$ cat src/rtl/win_frame_ctrl_pkg.sv
// Shared constants and types for the Hann-windowed frame controller.
//   WIN_N / WIN_IDX_W : frame length and window index width
//   COEF_W / COEF_FRAC: unsigned Q1.11 coefficient format (2048 = 1.0)
//   state_e           : frame sequencer states
//   pipe_flags_t      : per-sample flags carried down the pipeline
package win_pkg;

    localparam int unsigned WIN_N     = 32;
    localparam int unsigned WIN_IDX_W = 5;
    localparam int unsigned COEF_W    = 12;
    localparam int unsigned COEF_FRAC = 11;
    localparam int unsigned FLUSH_CYC = 2;

    typedef logic [WIN_IDX_W-1:0] win_idx_t;
    typedef logic [COEF_W-1:0]    coef_t;

    typedef enum logic [1:0] {
        IDLE  = 2'd0,
        RUN   = 2'd1,
        FLUSH = 2'd2
    } state_e;

    typedef struct packed {
        logic valid;
        logic first;
        logic last;
    } pipe_flags_t;

endpackage

$ cat src/rtl/win_frame_ctrl_if.sv
// Control, sample-in and windowed-sample-out bundle of win_frame_ctrl.
//   master: drives start/stop/cont/in_valid/in_data, observes the outputs
//   slave : the controller side
interface win_frame_ctrl_if #(
    parameter int unsigned DATA_W = 12,
    parameter int unsigned CNT_W  = 16
);
    logic                     start;
    logic                     stop;
    logic                     cont;
    logic                     in_valid;
    logic signed [DATA_W-1:0] in_data;
    logic                     out_valid;
    logic signed [DATA_W-1:0] out_data;
    logic                     out_first;
    logic                     out_last;
    logic                     busy;
    logic [CNT_W-1:0]         frame_cnt;

    modport master (
        output start, stop, cont, in_valid, in_data,
        input  out_valid, out_data, out_first, out_last, busy, frame_cnt
    );

    modport slave (
        input  start, stop, cont, in_valid, in_data,
        output out_valid, out_data, out_first, out_last, busy, frame_cnt
    );
endinterface

$ cat src/rtl/win_frame_ctrl_coef_rom.sv
// 32-point Hann window table, w(k) = round(1024*(1-cos(2*pi*k/32))).
//   clk, rst : clock, async active-high reset
//   idx_i    : window index
//   coef_o   : registered coefficient (one-cycle latency)
module hann_coef_rom
    import win_pkg::*;
(
    input  logic     clk,
    input  logic     rst,
    input  win_idx_t idx_i,
    output coef_t    coef_o
);

    coef_t coef_d;
    coef_t coef_q;

    // Symmetric table, only half is distinct
    always_comb begin
        coef_d = '0;
        case (idx_i)
            5'd0:         coef_d = 12'd0;
            5'd1,  5'd31: coef_d = 12'd20;
            5'd2,  5'd30: coef_d = 12'd78;
            5'd3,  5'd29: coef_d = 12'd173;
            5'd4,  5'd28: coef_d = 12'd300;
            5'd5,  5'd27: coef_d = 12'd455;
            5'd6,  5'd26: coef_d = 12'd632;
            5'd7,  5'd25: coef_d = 12'd824;
            5'd8,  5'd24: coef_d = 12'd1024;
            5'd9,  5'd23: coef_d = 12'd1224;
            5'd10, 5'd22: coef_d = 12'd1416;
            5'd11, 5'd21: coef_d = 12'd1593;
            5'd12, 5'd20: coef_d = 12'd1748;
            5'd13, 5'd19: coef_d = 12'd1875;
            5'd14, 5'd18: coef_d = 12'd1970;
            5'd15, 5'd17: coef_d = 12'd2028;
            5'd16:        coef_d = 12'd2048;
            default:      coef_d = '0;
        endcase
    end

    always_ff @(posedge clk or posedge rst) begin
        if (rst) coef_q <= '0;
        else     coef_q <= coef_d;
    end

    assign coef_o = coef_q;

endmodule

$ cat src/rtl/win_frame_ctrl.sv
// Frame sequencer: windows 32-sample frames with a Hann table ahead of the FFT.
//   clk, rst : clock, async active-high reset
//   bus      : start/stop/cont control, sample in, windowed sample out with
//              first/last flags (latency 2), busy and completed-frame count
module win_frame_ctrl
    import win_pkg::*;
#(
    parameter int unsigned DATA_W = 12,
    parameter int unsigned CNT_W  = 16
) (
    input  logic            clk,
    input  logic            rst,
    win_frame_ctrl_if.slave bus
);

    localparam int unsigned PROD_W   = DATA_W + COEF_W;
    localparam int unsigned FLUSH_W  = 2;
    localparam win_idx_t    IDX_LAST = WIN_IDX_W'(WIN_N - 1);

    state_e                   state_q, state_d;
    win_idx_t                 idx_q, idx_d;
    logic                     stop_pend_q, stop_pend_d;
    logic [FLUSH_W-1:0]       flush_q, flush_d;
    logic [CNT_W-1:0]         frame_cnt_q, frame_cnt_d;
    logic                     busy_q, busy_d;
    pipe_flags_t              s1_flags_q, s1_flags_d;
    logic signed [DATA_W-1:0] s1_data_q;
    pipe_flags_t              out_flags_q;
    logic signed [DATA_W-1:0] out_data_q, out_data_d;
    coef_t                    coef_q;
    logic signed [PROD_W-1:0] prod_c;

    logic accept_c;
    logic frame_end_c;
    logic flush_done_c;

    assign accept_c     = (state_q == RUN) && bus.in_valid;
    assign frame_end_c  = accept_c && (idx_q == IDX_LAST);
    assign flush_done_c = (flush_q == FLUSH_W'(FLUSH_CYC - 1));

    // State register
    always_ff @(posedge clk or posedge rst) begin
        if (rst) state_q <= IDLE;
        else     state_q <= state_d;
    end

    // Next state; a frame is never cut short by stop
    always_comb begin
        state_d = state_q;
        case (state_q)
            IDLE:    if (bus.start) state_d = RUN;
            RUN:     if (frame_end_c && !(bus.cont && !stop_pend_q && !bus.stop))
                         state_d = FLUSH;
            FLUSH:   if (flush_done_c) state_d = IDLE;
            default: state_d = IDLE;
        endcase
    end

    // Sequencer bookkeeping and stage-1 flags
    always_comb begin
        idx_d            = idx_q;
        stop_pend_d      = stop_pend_q;
        frame_cnt_d      = frame_cnt_q;
        flush_d          = '0;
        busy_d           = (state_d != IDLE);
        s1_flags_d.valid = accept_c;
        s1_flags_d.first = accept_c && (idx_q == '0);
        s1_flags_d.last  = frame_end_c;
        case (state_q)
            IDLE: begin
                if (bus.start) begin
                    idx_d       = '0;
                    frame_cnt_d = '0;
                    stop_pend_d = bus.stop;
                end
            end
            RUN: begin
                if (bus.stop)    stop_pend_d = 1'b1;
                // idx wraps 31 -> 0 on its own at the frame end
                if (accept_c)    idx_d       = idx_q + WIN_IDX_W'(1);
                if (frame_end_c) frame_cnt_d = frame_cnt_q + CNT_W'(1);
            end
            FLUSH: begin
                flush_d = flush_q + FLUSH_W'(1);
                if (flush_done_c) stop_pend_d = 1'b0;
            end
            default: ;
        endcase
    end

    // Sample times unsigned Q1.11 coefficient; >>> floors toward -inf
    always_comb begin
        prod_c     = PROD_W'(s1_data_q) * PROD_W'($signed({1'b0, coef_q}));
        out_data_d = s1_flags_q.valid ? DATA_W'(prod_c >>> COEF_FRAC) : '0;
    end

    always_ff @(posedge clk or posedge rst) begin
        if (rst) begin
            idx_q       <= '0;
            stop_pend_q <= 1'b0;
            flush_q     <= '0;
            frame_cnt_q <= '0;
            busy_q      <= 1'b0;
            s1_flags_q  <= '0;
            s1_data_q   <= '0;
            out_flags_q <= '0;
            out_data_q  <= '0;
        end else begin
            idx_q       <= idx_d;
            stop_pend_q <= stop_pend_d;
            flush_q     <= flush_d;
            frame_cnt_q <= frame_cnt_d;
            busy_q      <= busy_d;
            s1_flags_q  <= s1_flags_d;
            if (accept_c) s1_data_q <= bus.in_data;
            out_flags_q <= s1_flags_q;
            out_data_q  <= out_data_d;
        end
    end

    // Coefficient read lines up with the stage-1 sample register
    hann_coef_rom u_rom (
        .clk    (clk),
        .rst    (rst),
        .idx_i  (idx_q),
        .coef_o (coef_q)
    );

    assign bus.out_valid = out_flags_q.valid;
    assign bus.out_first = out_flags_q.first;
    assign bus.out_last  = out_flags_q.last;
    assign bus.out_data  = out_data_q;
    assign bus.busy      = busy_q;
    assign bus.frame_cnt = frame_cnt_q;

endmodule

$ cat src/flat_wrapper.sv
// flat-port wrapper written by rule: the top's interface ports become plain ports
module win_frame_ctrl_flat import win_pkg::*;
#(
    parameter int unsigned DATA_W = 12,
    parameter int unsigned CNT_W  = 16
)
  (clk, rst, bus_start, bus_stop, bus_cont, bus_in_valid, bus_in_data, bus_out_valid, bus_out_data, bus_out_first, bus_out_last, bus_busy, bus_frame_cnt);
  win_frame_ctrl_if #(.DATA_W(DATA_W), .CNT_W(CNT_W)) bus_i ();
  input  logic clk;
  input  logic rst;
  input wire logic [$bits(bus_i.start)-1:0] bus_start;
  input wire logic [$bits(bus_i.stop)-1:0] bus_stop;
  input wire logic [$bits(bus_i.cont)-1:0] bus_cont;
  input wire logic [$bits(bus_i.in_valid)-1:0] bus_in_valid;
  input wire logic [$bits(bus_i.in_data)-1:0] bus_in_data;
  output wire logic [$bits(bus_i.out_valid)-1:0] bus_out_valid;
  output wire logic [$bits(bus_i.out_data)-1:0] bus_out_data;
  output wire logic [$bits(bus_i.out_first)-1:0] bus_out_first;
  output wire logic [$bits(bus_i.out_last)-1:0] bus_out_last;
  output wire logic [$bits(bus_i.busy)-1:0] bus_busy;
  output wire logic [$bits(bus_i.frame_cnt)-1:0] bus_frame_cnt;
  assign bus_i.start = bus_start;
  assign bus_i.stop = bus_stop;
  assign bus_i.cont = bus_cont;
  assign bus_i.in_valid = bus_in_valid;
  assign bus_i.in_data = bus_in_data;
  assign bus_out_valid = bus_i.out_valid;
  assign bus_out_data = bus_i.out_data;
  assign bus_out_first = bus_i.out_first;
  assign bus_out_last = bus_i.out_last;
  assign bus_busy = bus_i.busy;
  assign bus_frame_cnt = bus_i.frame_cnt;
  win_frame_ctrl #(.DATA_W(DATA_W), .CNT_W(CNT_W)) u_core (.clk(clk), .rst(rst), .bus(bus_i));
endmodule
$ cat config.mk
export PLATFORM = asap7
export DESIGN_NAME = win_frame_ctrl_flat
export DESIGN_NICKNAME = d
export VERILOG_FILES = /design/src/rtl/win_frame_ctrl_pkg.sv /design/src/rtl/win_frame_ctrl_if.sv /design/src/rtl/win_frame_ctrl_coef_rom.sv /design/src/rtl/win_frame_ctrl.sv /design/src/flat_wrapper.sv
export SDC_FILE = /design/constraint.sdc
export NUM_CORES = 1
export LEC_CHECK = 0
export BUFFER_PORTS_ARGS = -buffer_cell BUFx4_ASAP7_75t_R
export CORE_MARGIN = 0.5
export CORE_UTILIZATION = 32
export CORNER = TC
export DETAILED_ROUTE_END_ITERATION = 8
export PLACE_DENSITY = 0.53
export SETUP_SLACK_MARGIN = 50.0
export SYNTH_ARGS = -nofsm -noshare
export SYNTH_HDL_FRONTEND = slang
export SYNTH_SLANG_ARGS = --single-unit
$ cat constraint.sdc
# times in ps, capacitances in fF
create_clock -name clk -period 679 [get_ports clk]
set_input_delay 33.95 -clock clk [delete_from_list [all_inputs] [get_ports clk]]
set_output_delay 33.95 -clock clk [all_outputs]
set_load 1 [all_outputs]
==> results of run 1 <==
per-layer routing:
| layer | global-route usage, % | vias up | share of wire (%) |
|---|---|---|---|
| M7 | 0 | - | 0 |
| M6 | 0 | 0 | 0 |
| M5 | 1.36 | 0 | 1.4 |
| M4 | 1.43 | 33 | 5.2 |
| M3 | 14.1 | 251 | 50 |
| M2 | 17.8 | 4489 | 43 |
| M1 | - | 2995 | - |
layout make-up:
cell class	count	area share, %
Timing Repair Buffer	162	11.9
Inverter	197	6.33
Clock inverter	2	0.128
Clock buffer	14	1.18
Tap cell	138	2.95
Tie cell	69	2.21
Multi-Input combinational cell	634	56.1
Sequential cell	69	19.1
cells in the final DEF, fill, tap and decap left out, drive strengths merged, types with 11 or more instances in the layout:
cell,Yosys,final
AND2,49,49
AND3,23,23
AO21,38,38
BUF,43,176
DFFASRHQN,69,69
FA,94,94
INV,197,199
MAJ,16,16
NAND2,31,31
NOR2,139,139
OA21,20,20
OA211,11,11
OAI21,14,14
OR2,39,39
OR3,25,25
OR4,15,15
TIEHI,1,69
XNOR2,49,49
XOR2,31,31
through the flow:
stage,util (%),cell area [µm²],hold WS [ps],instances
4_1_cts,38.7,136,2.83,1279
3_5_place_dp,36.7,129,47.3,1209
6_report,38.9,137,4.03,1285
3_3_place_gp,36.7,129,47.5,1209
5_1_grt,38.9,137,1.44,1285
2_1_floorplan,-,118,44.0,1012
cell families (layout without fill, tap and decap cells):
family / after synthesis / in the layout
AND/OR/NAND/NOR: 332 / 332
buffers and inverters: 240 / 375
AO/OA/AOI/OAI: 112 / 112
adder cells (fa/ha/maj): 110 / 110
XOR/XNOR: 80 / 80
flip-flops: 69 / 69
other: 1 / 69
registers in the layout, indices dropped and copies added (netlist names):
signal	flops
u_core.bus.out_data	12
u_core.bus.out_valid	1
u_core.u_rom.coef_o	12
u_core.bus.busy	1
u_core.state_q	2
u_core.stop_pend_q	1
u_core.idx_q	5
u_core.bus.frame_cnt	16
u_core.bus.out_last	1
u_core.bus.out_first	1
u_core.s1_flags_q	3
u_core.s1_data_q	12
u_core.flush_q	2
critical path, delay by kind of cell (launching register included):
| kind | cells | cell delay, ps |
|---|---|---|
| AOI/OAI and AO/OA | 2 | 51 |
| xor gates and xnor gates | 2 | 84 |
| adders and majority gates | 7 | 296 |
| buffers and inverters | 5 | 115 |
| DFF | 1 | 68 |
| and+or+nand+nor | 2 | 36 |
final timing paths:
kind / startpoint / endpoint / cells after the start
setup / recovery: u_core.s1_data_q[2] / u_core.bus.out_data[5] / 18
hold / removal: rst / u_core.s1_data_q[1] / 3
setup reg to reg: u_core.s1_data_q[2] / u_core.bus.out_data[5] / 18
hold reg to reg: u_core.s1_flags_q[0] / u_core.bus.out_last / 1
max in group asynchronous: rst / u_core.s1_data_q[5] / 4
min in group clk: bus_in_data[0] / u_core.s1_data_q[0] / 3
repair_timing:
item	in CTS	in global routing
endpoints found under the setup margin	12	12
pin swaps	31	26
hold endpoints to repair	29	0
setup buffers	40	6
hold buffers	14	0
resized for setup	3	5
==> impl_results.html, run 1 <==
<table>
<tr><th>Metric</th><th>Value</th></tr>
<tr><th colspan="2">Outcome</th></tr>
<tr><td>Status</td><td>finished, final reports clean</td></tr>
<tr><th colspan="2">Clocking</th></tr>
<tr><td>Cts bufs inserted</td><td>9</td></tr>
<tr><td>Clk buf depth</td><td>2</td></tr>
<tr><td>Clock root buffer</td><td>BUFx4_ASAP7_75t_R</td></tr>
<tr><td>TritonCTS clock tree</td><td>built</td></tr>
<tr><td>Clock network latency to the later pin of the worst-skew pair</td><td>between 60 and 70 ps</td></tr>
<tr><td>Clock net sink count</td><td>69</td></tr>
<tr><td>H-tree depth</td><td>3</td></tr>
<tr><td>Clock transition time at the flip-flop clock pins of the worst setup and hold paths</td><td>~25 ps</td></tr>
<tr><th colspan="2">STA</th></tr>
<tr><td>Setup TNS Final</td><td>0 ps</td></tr>
<tr><td>Tightest slew margin relative to the limit</td><td>roughly 43%</td></tr>
<tr><td>Final Hold Vio Count</td><td>0</td></tr>
<tr><td>RSZ-0062 raised after global routing</td><td>yes</td></tr>
<tr><td>Setup-failing EPs final</td><td>0</td></tr>
<tr><td>Final Skew</td><td>4.30 ps</td></tr>
<tr><td>Worst Setup Slack, final</td><td>~6.7 ps</td></tr>
<tr><td>Number of pins exceeding their max-slew limit in the final report</td><td>0</td></tr>
<tr><td>Fmax achieved</td><td>approximately 1.5 GHz</td></tr>
<tr><td>Final period utilization</td><td>around 99%</td></tr>
<tr><td>Measured slew at the worst slew-check pin</td><td>roughly 180 ps</td></tr>
<tr><td>Post-layout minimum cycle time</td><td>roughly 670 ps</td></tr>
<tr><th colspan="2">Logic synthesis</th></tr>
<tr><td>Parity-gate share of the synthesized area counting xor and xnor cells</td><td>about 11%</td></tr>
<tr><td>Avg Inst Size Synth</td><td>between 0.1 and 0.15 µm²</td></tr>
<tr><td>Sequential fraction of the synthesis area</td><td>22.9%</td></tr>
<tr><td>Synth async-reset ratio</td><td>between 90% and 100%</td></tr>
<tr><td>Yosys synthesis warning count</td><td>1</td></tr>
<tr><td>Synthesized netlist cell count</td><td>944</td></tr>
<tr><td>Post-synthesis adder-cell area fraction</td><td>18.6%</td></tr>
<tr><td>Yosys cell types</td><td>43</td></tr>
<tr><td>Ranking of synthesized cells by area</td><td>DFFASRHQNx1_ASAP7_75t_R, FAx1_ASAP7_75t_R, NOR2x1_ASAP7_75t_R</td></tr>
<tr><td>Summed instance area of the synthesized netlist</td><td>114 µm²</td></tr>
<tr><td>FF+latch count, synth</td><td>between 60 and 70</td></tr>
<tr><td>Top post-synthesis cells by count</td><td>INVx1_ASAP7_75t_R, NOR2x1_ASAP7_75t_R, FAx1_ASAP7_75t_R</td></tr>
<tr><td>Area fraction in compound gates after synthesis</td><td>a little over a tenth</td></tr>
<tr><td>Simple-Gate Fraction of Synth Area</td><td>26.1%</td></tr>
<tr><td>Dominant synthesized flop cell</td><td>DFFASRHQNx1_ASAP7_75t_R</td></tr>
<tr><td>Most frequent cell after synthesis</td><td>INVx1_ASAP7_75t_R</td></tr>
<tr><td>Top-area cell type share of the netlist area</td><td>22.9%</td></tr>
<tr><td>Largest family of logic cells by synthesized area</td><td>simple AND/OR/NAND/NOR gates</td></tr>
<tr><td>Largest area contributor in the synthesized netlist</td><td>DFFASRHQNx1_ASAP7_75t_R</td></tr>
<tr><th colspan="2">GRT</th></tr>
<tr><td>Grt ovf</td><td>0</td></tr>
<tr><td>Global-route wire length before repair</td><td>3.63 mm</td></tr>
<tr><td>Total global-route track usage</td><td>just over 7%</td></tr>
<tr><td>Vias in the first global route</td><td>between 7000 and 8000</td></tr>
<tr><td>Largest net degree at the start of global routing</td><td>between 50 and 60</td></tr>
<tr><th colspan="2">Routing</th></tr>
<tr><td>Drc violations</td><td>0</td></tr>
<tr><td>Detailed-route wire length per cell</td><td>around 1.7 µm</td></tr>
<tr><td>Detailed-routed wire length on M3</td><td>1.08 mm</td></tr>
<tr><td>Routed length on M4</td><td>between 100 and 150 µm</td></tr>
<tr><td>Post-DRT Antenna Nets</td><td>0</td></tr>
<tr><td>Total routed wire length on the M2 layer</td><td>approximately 920 µm</td></tr>
<tr><td>Starting DRC count in detailed routing</td><td>166</td></tr>
<tr><td>Routed WL</td><td>roughly 2.1 mm</td></tr>
<tr><td>DR vias</td><td>approximately 7800</td></tr>
<tr><td>Total iterations of the first detailed-routing run</td><td>4</td></tr>
<tr><td>Via density per instance</td><td>6.05</td></tr>
<tr><th colspan="2">Setup path</th></tr>
<tr><td>CP required</td><td>about 730 ps</td></tr>
<tr><td>Nature of the critical path endpoint</td><td>flip-flop</td></tr>
<tr><td>Critical-path cell with the highest stage delay</td><td>FAx1_ASAP7_75t_R</td></tr>
<tr><td>Crit Path Max Fanout</td><td>6</td></tr>
<tr><td>Slack of the worst reg-to-reg path</td><td>just under 7 ps</td></tr>
<tr><td>Worst Path Class, Setup</td><td>flip-flop to flip-flop</td></tr>
<tr><td>Critical Path Max Stage Delay</td><td>roughly 72 ps</td></tr>
<tr><td>Cells traversed along the worst timing path</td><td>BUFx6f &gt; BUFx3 &gt; NOR2x1 &gt; FAx1 &gt; XOR2x2 &gt; FAx1 &gt; INVx1 &gt; FAx1 &gt; INVx1 &gt; FAx1 &gt; BUFx3 &gt; MAJx2 &gt; MAJx2 &gt; MAJx2 &gt; AO21x1 &gt; OA21x2 &gt; XOR2x2 &gt; AND2x2</td></tr>
<tr><td>Critical path arrival</td><td>720 ps</td></tr>
<tr><td>Most common cell on crit path</td><td>FAx1_ASAP7_75t_R</td></tr>
<tr><td>Nature of the critical path startpoint</td><td>flip-flop</td></tr>
<tr><th colspan="2">Placed design</th></tr>
<tr><td>Detailed Place HPWL</td><td>between 1.5 and 2 mm</td></tr>
<tr><td>Number of I/O port buffers</td><td>between 40 and 50</td></tr>
<tr><td>Gp weighted congestion</td><td>0.560</td></tr>
<tr><td>Minimum setup slack after placement</td><td>-15.3 ps</td></tr>
<tr><th colspan="2">Finish</th></tr>
<tr><td>Nets@finish</td><td>around 1300</td></tr>
<tr><td>Combined flip-flop and latch cell area</td><td>26.2 µm²</td></tr>
<tr><td>Number of filler instances in the final layout</td><td>1815</td></tr>
<tr><td>Area of the multi-input gates</td><td>76.7 µm²</td></tr>
<tr><td>Number of antenna cells inserted</td><td>0</td></tr>
<tr><td>Fraction of final layout cells with drive strength greater than 1</td><td>between 30% and 40%</td></tr>
<tr><td>Synth-to-layout area growth</td><td>19.4%</td></tr>
<tr><th colspan="2">Floorplanning</th></tr>
<tr><td>Full die area</td><td>around 400 µm²</td></tr>
<tr><td>X dimension of the die</td><td>19.9 µm</td></tr>
<tr><td>Initial core utilization</td><td>roughly a third</td></tr>
<tr><td>Number of cell rows</td><td>69</td></tr>
<tr><td>Boundary pin count</td><td>50</td></tr>
<tr><td>Core Area</td><td>351 µm²</td></tr>
<tr><td>Die Y-Extent</td><td>~20 µm</td></tr>
<tr><th colspan="2">Job</th></tr>
<tr><td>Max-capacitance violation count</td><td>0</td></tr>
<tr><th colspan="2">Hold path</th></tr>
<tr><td>Worst min-delay path category</td><td>primary input to async pin</td></tr>
</table>
Power of run 1 is not shown: default switching activity piles up to over one toggle a cycle in this logic, so the estimate is an artifact.
==> run 2: changes to the inputs <==
--- a/config.mk
+++ b/config.mk
@@ -10,7 +10,8 @@
 export CORE_UTILIZATION = 32
 export CORNER = TC
 export DETAILED_ROUTE_END_ITERATION = 8
-export PLACE_DENSITY = 0.53
+export PLACE_DENSITY = 0.52
+export RECOVER_POWER = 50
 export SETUP_SLACK_MARGIN = 50.0
 export SYNTH_ARGS = -nofsm -noshare
 export SYNTH_HDL_FRONTEND = slang
==> constraint.sdc (replaced) <==
# times in ps, capacitances in fF
create_clock -name clk -period 800 [get_ports clk]
set_input_delay 40 -clock clk [delete_from_list [all_inputs] [get_ports clk]]
set_output_delay 40 -clock clk [all_outputs]
set_load 1 [all_outputs]
==> impl_results.html, run 2 (synthesis results as in run 1) <==
<table>
<tr><th>Metric</th><th>Value</th></tr>
<tr><th colspan="2">Outcome</th></tr>
<tr><td>Status</td><td>finished, final reports clean</td></tr>
<tr><th colspan="2">Finish</th></tr>
<tr><td>Max reg flops</td><td>16</td></tr>
<tr><td>Number of antenna cells inserted</td><td>0</td></tr>
<tr><td>Post-route insts no fill</td><td>about 1200</td></tr>
<tr><td>Nets@finish</td><td>approximately 1200</td></tr>
<tr><td>Number of filler instances in the final layout</td><td>~1800</td></tr>
<tr><td>Commonest non-fill, non-tap cell in the layout</td><td>INVx1_ASAP7_75t_R</td></tr>
<tr><td>Fraction of final layout cells with drive strength greater than 1</td><td>between 30 and 40%</td></tr>
<tr><td>Commonest non-fill, non-tap cells in the layout</td><td>INVx1_ASAP7_75t_R, NOR2x1_ASAP7_75t_R, FAx1_ASAP7_75t_R</td></tr>
<tr><td>Synth-to-layout area growth</td><td>15.2%</td></tr>
<tr><th colspan="2">Placed design</th></tr>
<tr><td>Minimum setup slack after placement</td><td>approximately 70 ps</td></tr>
<tr><td>Number of placed instances with taps included</td><td>1179</td></tr>
<tr><td>Gp weighted congestion</td><td>0.555</td></tr>
<tr><td>Number of I/O port buffers</td><td>a little under 50</td></tr>
<tr><td>Detailed Place HPWL</td><td>between 1.5 and 2 mm</td></tr>
<tr><th colspan="2">Floorplanning</th></tr>
<tr><td>Boundary pin count</td><td>50</td></tr>
<tr><td>Die Y-Extent</td><td>between 15 and 20 µm</td></tr>
<tr><td>Core Area</td><td>351 µm²</td></tr>
<tr><td>Initial core utilization</td><td>32.6%</td></tr>
<tr><td>Number of cell rows</td><td>between 60 and 70</td></tr>
<tr><td>X dimension of the die</td><td>19.9 µm</td></tr>
<tr><td>Full die area</td><td>396 µm²</td></tr>
<tr><th colspan="2">Routing</th></tr>
<tr><td>Routed WL</td><td>between 2 and 2.5 mm</td></tr>
<tr><td>Total iterations of the first detailed-routing run</td><td>3</td></tr>
<tr><td>Drc violations</td><td>0</td></tr>
<tr><td>Routed length on M4</td><td>~120 µm</td></tr>
<tr><td>DR vias</td><td>approximately 7600</td></tr>
<tr><td>Starting DRC count in detailed routing</td><td>178</td></tr>
<tr><td>Detailed-routed wire length on M3</td><td>between 1 and 1.5 mm</td></tr>
<tr><td>Detailed-route wire length per cell</td><td>roughly 1.7 µm</td></tr>
<tr><td>Via density per instance</td><td>a little over 6</td></tr>
<tr><td>Total routed wire length on the M2 layer</td><td>895 µm</td></tr>
<tr><td>Post-DRT Antenna Nets</td><td>0</td></tr>
<tr><th colspan="2">Setup path</th></tr>
<tr><td>Worst Path Class, Setup</td><td>flip-flop to flip-flop</td></tr>
<tr><td>Reg-to-reg startpoint</td><td>u_core.u_rom.coef_o[8]</td></tr>
<tr><td>Nature of the critical path endpoint</td><td>flip-flop</td></tr>
<tr><td>Crit Path Max Fanout</td><td>9</td></tr>
<tr><td>CP required</td><td>around 860 ps</td></tr>
<tr><td>Start point of the critical path</td><td>u_core.u_rom.coef_o[8]</td></tr>
<tr><td>Nature of the critical path startpoint</td><td>flip-flop</td></tr>
<tr><td>Critical path arrival</td><td>~800 ps</td></tr>
<tr><th colspan="2">Clocking</th></tr>
<tr><td>Clk buf depth</td><td>2</td></tr>
<tr><td>Clock transition time at the flip-flop clock pins of the worst setup and hold paths</td><td>~27 ps</td></tr>
<tr><td>H-tree depth</td><td>3</td></tr>
<tr><td>TritonCTS clock tree</td><td>built</td></tr>
<tr><td>Clock network latency to the later pin of the worst-skew pair</td><td>between 60 and 70 ps</td></tr>
<tr><td>Cts bufs inserted</td><td>9</td></tr>
<tr><td>Clock net sink count</td><td>approximately 70</td></tr>
<tr><td>Clock root buffer</td><td>BUFx4_ASAP7_75t_R</td></tr>
<tr><th colspan="2">GRT</th></tr>
<tr><td>Grt ovf</td><td>0</td></tr>
<tr><td>Vias in the first global route</td><td>~7100</td></tr>
<tr><td>Largest net degree at the start of global routing</td><td>56</td></tr>
<tr><td>Global-route wire length before repair</td><td>3.47 mm</td></tr>
<tr><td>Total global-route track usage</td><td>between 6 and 7%</td></tr>
<tr><th colspan="2">Hold path</th></tr>
<tr><td>Min-Delay Startpoint</td><td>bus_in_data[8]</td></tr>
<tr><td>Worst min-delay path category</td><td>primary input to flip-flop</td></tr>
<tr><th colspan="2">STA</th></tr>
<tr><td>Final Skew</td><td>roughly 4.9 ps</td></tr>
<tr><td>RSZ-0062 raised after global routing</td><td>yes</td></tr>
<tr><td>Measured slew at the worst slew-check pin</td><td>284 ps</td></tr>
<tr><td>Number of pins exceeding their max-slew limit in the final report</td><td>0</td></tr>
<tr><td>Worst Setup Slack, final</td><td>around 76 ps</td></tr>
<tr><td>Setup-failing EPs final</td><td>0</td></tr>
<tr><td>Post-layout minimum cycle time</td><td>about 720 ps</td></tr>
<tr><td>Fmax achieved</td><td>roughly 1.4 GHz</td></tr>
<tr><td>Final period utilization</td><td>around nine tenths</td></tr>
<tr><td>Setup TNS Final</td><td>0 ps</td></tr>
<tr><td>Tightest slew margin relative to the limit</td><td>a little under an eighth</td></tr>
<tr><td>Final Hold Vio Count</td><td>0</td></tr>
<tr><th colspan="2">Job</th></tr>
<tr><td>Max-capacitance violation count</td><td>0</td></tr>
</table>
-- run 2: cell types whose count changed in the layout (fill, tap and decap cells not counted), sizes merged --
cell / before / now
CKINVDC: 0 / 1
BUF: 176 / 129
INV: 199 / 203
-- run 2: critical path, stage by stage, from the launching register on --
cell	delay, ps
DFFASRHQNx1_ASAP7_75t_R	107
BUFx3_ASAP7_75t_R	44
NOR2x1_ASAP7_75t_R	17
FAx1_ASAP7_75t_R	42
INVx1_ASAP7_75t_R	18
FAx1_ASAP7_75t_R	53
INVx1_ASAP7_75t_R	25
FAx1_ASAP7_75t_R	43
INVx1_ASAP7_75t_R	19
FAx1_ASAP7_75t_R	39
INVx1_ASAP7_75t_R	18
FAx1_ASAP7_75t_R	77
BUFx3_ASAP7_75t_R	36
MAJx2_ASAP7_75t_R	31
MAJx2_ASAP7_75t_R	31
MAJx2_ASAP7_75t_R	32
OA21x2_ASAP7_75t_R	24
OA211x2_ASAP7_75t_R	33
AO21x2_ASAP7_75t_R	25
-- run 2: metal layers --
| metal | vias to the layer above | global-route usage, % | part of all wire, % |
|---|---|---|---|
| M7 | - | 0 | 0 |
| M6 | 0 | 0 | 0 |
| M5 | 0 | 1.20 | 1.4 |
| M4 | 36 | 1.56 | 5.9 |
| M3 | 270 | 13.3 | 50 |
| M2 | 4342 | 16.9 | 43 |
| M1 | 2911 | - | - |
-- run 2: layout make-up --
type | count | area (µm²) | area share [%]
clock buffer | 9 | 0.919 | 0.697
clock inverter | 7 | 0.933 | 0.708
inverter | 197 | 8.63 | 6.55
multi-input combinational | 634 | 76.4 | 58.0
sequential | 69 | 26.2 | 19.8
tap | 138 | 4.02 | 3.05
tie | 69 | 3.02 | 2.29
timing repair buffer | 120 | 11.7 | 8.87
-- run 2: stage by stage --
stage	instance area (µm²)	hold WS (ps)	utilization, %
finish	132	16.0	37.5
global route	132	9.83	37.5
CTS	128	4.04	36.5
detailed placement	125	47.8	35.7
global placement	125	47.5	35.7
floorplan	117	46.6	-
-- run 2: what timing repair did --
item                                    in CTS  in global routing
gates resized for setup                      0                  1
setup buffers                                0                 34
hold buffers                                14                  0
endpoints found under the hold margin       27                  0
endpoints found under the setup margin       0                  6
-- run 2: final timing paths --
| check | depth (start not counted) | slack (ps) | end |
|---|---|---|---|
| hold reg to reg | 1 | 42 | u_core.bus.out_last |
| hold / removal | 3 | 16 | u_core.s1_data_q[8] |
| min in group asynchronous | 3 | 24 | u_core.bus.out_data[10] |
| setup reg to reg | 18 | 76 | u_core.bus.out_data[8] |
| setup / recovery | 18 | 76 | u_core.bus.out_data[8] |
| max in group asynchronous | 4 | 598 | u_core.s1_data_q[7] |
Power of run 2 is left out for the same reason.
==> run 3: changes to the inputs <==
--- a/config.mk
+++ b/config.mk
@@ -16,3 +16,4 @@
 export SYNTH_ARGS = -nofsm -noshare
 export SYNTH_HDL_FRONTEND = slang
 export SYNTH_SLANG_ARGS = --single-unit
+export TNS_END_PERCENT = 20
==> constraint.sdc (replaced) <==
# times in ps, capacitances in fF
create_clock -name clk -period 820 [get_ports clk]
set_input_delay 41 -clock clk [delete_from_list [all_inputs] [get_ports clk]]
set_output_delay 41 -clock clk [all_outputs]
set_load 1 [all_outputs]
==> impl_results.html, run 3 (synthesis results as in run 1) <==
<table>
<tr><th>Metric</th><th>Value</th></tr>
<tr><th colspan="2">Outcome</th></tr>
<tr><td>Status</td><td>finished, final reports clean</td></tr>
<tr><th colspan="2">Floorplanning</th></tr>
<tr><td>X dimension of the die</td><td>roughly 20 µm</td></tr>
<tr><td>Initial core utilization</td><td>approximately 33%</td></tr>
<tr><td>Die Y-Extent</td><td>19.9 µm</td></tr>
<tr><td>Number of cell rows</td><td>69</td></tr>
<tr><td>Boundary pin count</td><td>50</td></tr>
<tr><td>Full die area</td><td>roughly 400 µm²</td></tr>
<tr><td>Core Area</td><td>around 350 µm²</td></tr>
<tr><th colspan="2">Finish</th></tr>
<tr><td>Number of antenna cells inserted</td><td>0</td></tr>
<tr><td>Synth-to-layout area growth</td><td>12.0%</td></tr>
<tr><td>Fraction of final layout cells with drive strength greater than 1</td><td>30.1%</td></tr>
<tr><td>Max reg flops</td><td>16</td></tr>
<tr><td>Nets@finish</td><td>1180</td></tr>
<tr><td>Total non-filler cell area in the finished layout</td><td>128 µm²</td></tr>
<tr><td>Commonest non-fill, non-tap cells in the layout</td><td>INVx1_ASAP7_75t_R, NOR2x1_ASAP7_75t_R, FAx1_ASAP7_75t_R</td></tr>
<tr><td>Commonest non-fill, non-tap cell in the layout</td><td>INVx1_ASAP7_75t_R</td></tr>
<tr><th colspan="2">Setup path</th></tr>
<tr><td>Critical path arrival</td><td>between 800 and 900 ps</td></tr>
<tr><td>Cell depth of the worst flop-to-flop path</td><td>17</td></tr>
<tr><td>Worst Path Class, Setup</td><td>flip-flop to flip-flop</td></tr>
<tr><td>Critical Path Max Stage Delay</td><td>99 ps</td></tr>
<tr><td>Critical-path cell with the highest stage delay</td><td>FAx1_ASAP7_75t_R</td></tr>
<tr><td>Cells traversed along the worst timing path</td><td>BUFx3 &gt; NOR2x1 &gt; FAx1 &gt; INVx1 &gt; FAx1 &gt; INVx1 &gt; FAx1 &gt; INVx1 &gt; FAx1 &gt; INVx1 &gt; FAx1 &gt; MAJx2 &gt; MAJx2 &gt; MAJx2 &gt; OA21x2 &gt; OA211x2 &gt; AO21x2</td></tr>
<tr><td>Number of buffer and inverter stages on the critical path</td><td>5</td></tr>
<tr><td>Stages on worst setup path</td><td>17</td></tr>
<tr><td>Nature of the critical path startpoint</td><td>flip-flop</td></tr>
<tr><td>Most common cell on crit path</td><td>FAx1_ASAP7_75t_R</td></tr>
<tr><td>CP required</td><td>884 ps</td></tr>
<tr><td>Top Family by Delay on Critical Path</td><td>adder cells</td></tr>
<tr><td>Crit Path Max Fanout</td><td>7</td></tr>
<tr><td>Nature of the critical path endpoint</td><td>flip-flop</td></tr>
<tr><th colspan="2">STA</th></tr>
<tr><td>Setup-failing EPs final</td><td>0</td></tr>
<tr><td>Post-layout minimum cycle time</td><td>~740 ps</td></tr>
<tr><td>Fmax achieved</td><td>1.36 GHz</td></tr>
<tr><td>Setup TNS Final</td><td>0 ps</td></tr>
<tr><td>Number of pins exceeding their max-slew limit in the final report</td><td>0</td></tr>
<tr><td>Final Skew</td><td>4.59 ps</td></tr>
<tr><td>Measured slew at the worst slew-check pin</td><td>about 270 ps</td></tr>
<tr><td>Final period utilization</td><td>90.0%</td></tr>
<tr><td>Worst Setup Slack, final</td><td>approximately 80 ps</td></tr>
<tr><td>RSZ-0062 raised after global routing</td><td>yes</td></tr>
<tr><td>Final Hold Vio Count</td><td>0</td></tr>
<tr><td>Tightest slew margin relative to the limit</td><td>between 10% and 20%</td></tr>
<tr><th colspan="2">Placed design</th></tr>
<tr><td>Detailed Place HPWL</td><td>~1.7 mm</td></tr>
<tr><td>Number of I/O port buffers</td><td>49</td></tr>
<tr><td>Minimum setup slack after placement</td><td>86.1 ps</td></tr>
<tr><td>Cell area reported after detailed placement</td><td>approximately 130 µm²</td></tr>
<tr><td>Gp weighted congestion</td><td>0.559</td></tr>
<tr><th colspan="2">Hold path</th></tr>
<tr><td>Worst min-delay path category</td><td>primary input to flip-flop</td></tr>
<tr><td>Number of instances on the worst hold path</td><td>3</td></tr>
<tr><th colspan="2">GRT</th></tr>
<tr><td>Largest net degree at the start of global routing</td><td>56</td></tr>
<tr><td>Grt ovf</td><td>0</td></tr>
<tr><td>Global-route wire length before repair</td><td>roughly 3.5 mm</td></tr>
<tr><td>Total global-route track usage</td><td>6.91%</td></tr>
<tr><td>Vias in the first global route</td><td>a little over 7000</td></tr>
<tr><th colspan="2">Clocking</th></tr>
<tr><td>Clock net sink count</td><td>69</td></tr>
<tr><td>Clk buf depth</td><td>2</td></tr>
<tr><td>Clock root buffer</td><td>BUFx4_ASAP7_75t_R</td></tr>
<tr><td>Cts bufs inserted</td><td>9</td></tr>
<tr><td>H-tree depth</td><td>3</td></tr>
<tr><td>TritonCTS clock tree</td><td>built</td></tr>
<tr><td>Clock network latency to the later pin of the worst-skew pair</td><td>approximately 66 ps</td></tr>
<tr><td>Clock transition time at the flip-flop clock pins of the worst setup and hold paths</td><td>about 28 ps</td></tr>
<tr><td>Number of gates given a new drive strength after cts</td><td>0</td></tr>
<tr><th colspan="2">Routing</th></tr>
<tr><td>Drc violations</td><td>0</td></tr>
<tr><td>Total iterations of the first detailed-routing run</td><td>3</td></tr>
<tr><td>Starting DRC count in detailed routing</td><td>about 240</td></tr>
<tr><td>Routed WL</td><td>roughly 2.1 mm</td></tr>
<tr><td>Via density per instance</td><td>between 6 and 7</td></tr>
<tr><td>DR vias</td><td>between 7000 and 8000</td></tr>
<tr><td>Post-DRT Antenna Nets</td><td>0</td></tr>
<tr><td>Detailed-route wire length per cell</td><td>around 1.8 µm</td></tr>
<tr><th colspan="2">Job</th></tr>
<tr><td>Max-capacitance violation count</td><td>0</td></tr>
</table>
-- run 3: cell types whose count changed in the layout (fill, tap and decap cells not counted) --
cell	delta
CKINVDCx6p67_ASAP7_75t_R	-1
INVx1_ASAP7_75t_R	+1
BUFx6f_ASAP7_75t_R	-11
INVx6_ASAP7_75t_R	-1
INVx2_ASAP7_75t_R	-1
BUFx8_ASAP7_75t_R	+1
INVx5_ASAP7_75t_R	+1
BUFx3_ASAP7_75t_R	-21
-- run 3: area by class of cell --
cell class / instances / area, µm²
clock buffer: 10 / 1.09
tap: 138 / 4.02
inverter: 197 / 8.62
fill: 1813 / 223
sequential: 69 / 26.2
tie: 69 / 3.02
clock inverter: 6 / 0.569
multi-input combinational: 634 / 76.4
timing repair buffer: 88 / 8.25
-- run 3: what timing repair did --
action | 4_1_cts | 5_1_grt
hold endpoints to repair | 22 | 5
setup endpoints to repair | 0 | 2
hold buffers | 9 | 5
setup buffers | 0 | 5
-- run 3: worst paths after layout --
check                                             from                 endpoint  slack, ps
worst max-delay path            u_core.u_rom.coef_o[4]   u_core.bus.out_data[8]         82
worst min-delay path                   bus_in_data[10]     u_core.s1_data_q[10]         18
worst max register to register  u_core.u_rom.coef_o[4]   u_core.bus.out_data[8]         82
worst min register to register    u_core.s1_flags_q[1]     u_core.bus.out_first         44
max in group asynchronous                          rst      u_core.s1_data_q[4]        620
min in group asynchronous                          rst  u_core.bus.out_data[10]         24
-- run 3: tightest hold or removal path, delay by kind of cell --
family | cells | cell delay, ps
AO/OA/AOI/OAI | 1 | 23
buffers and inverters | 2 | 40
-- run 3: layer usage --
layer | vias up | wire length (µm) | track usage [%]
M7 | - | 0 | 0
M6 | 0 | 0 | 0
M5 | 0 | 32 | 1.45
M4 | 36 | 105 | 1.21
M3 | 260 | 1050 | 13.6
M2 | 4388 | 932 | 17.5
M1 | 2849 | - | -
-- run 3: metrics by stage --
stage	cells	hold slack [ps]	util, %
2_1_floorplan	1012	46.6	-
3_3_place_gp	1176	47.9	35.6
3_5_place_dp	1176	47.8	35.6
4_1_cts	1201	0.00280	36.3
5_1_grt	1211	12.3	36.5
6_report	1211	17.6	36.5
Power of run 3 is left out for the same reason.
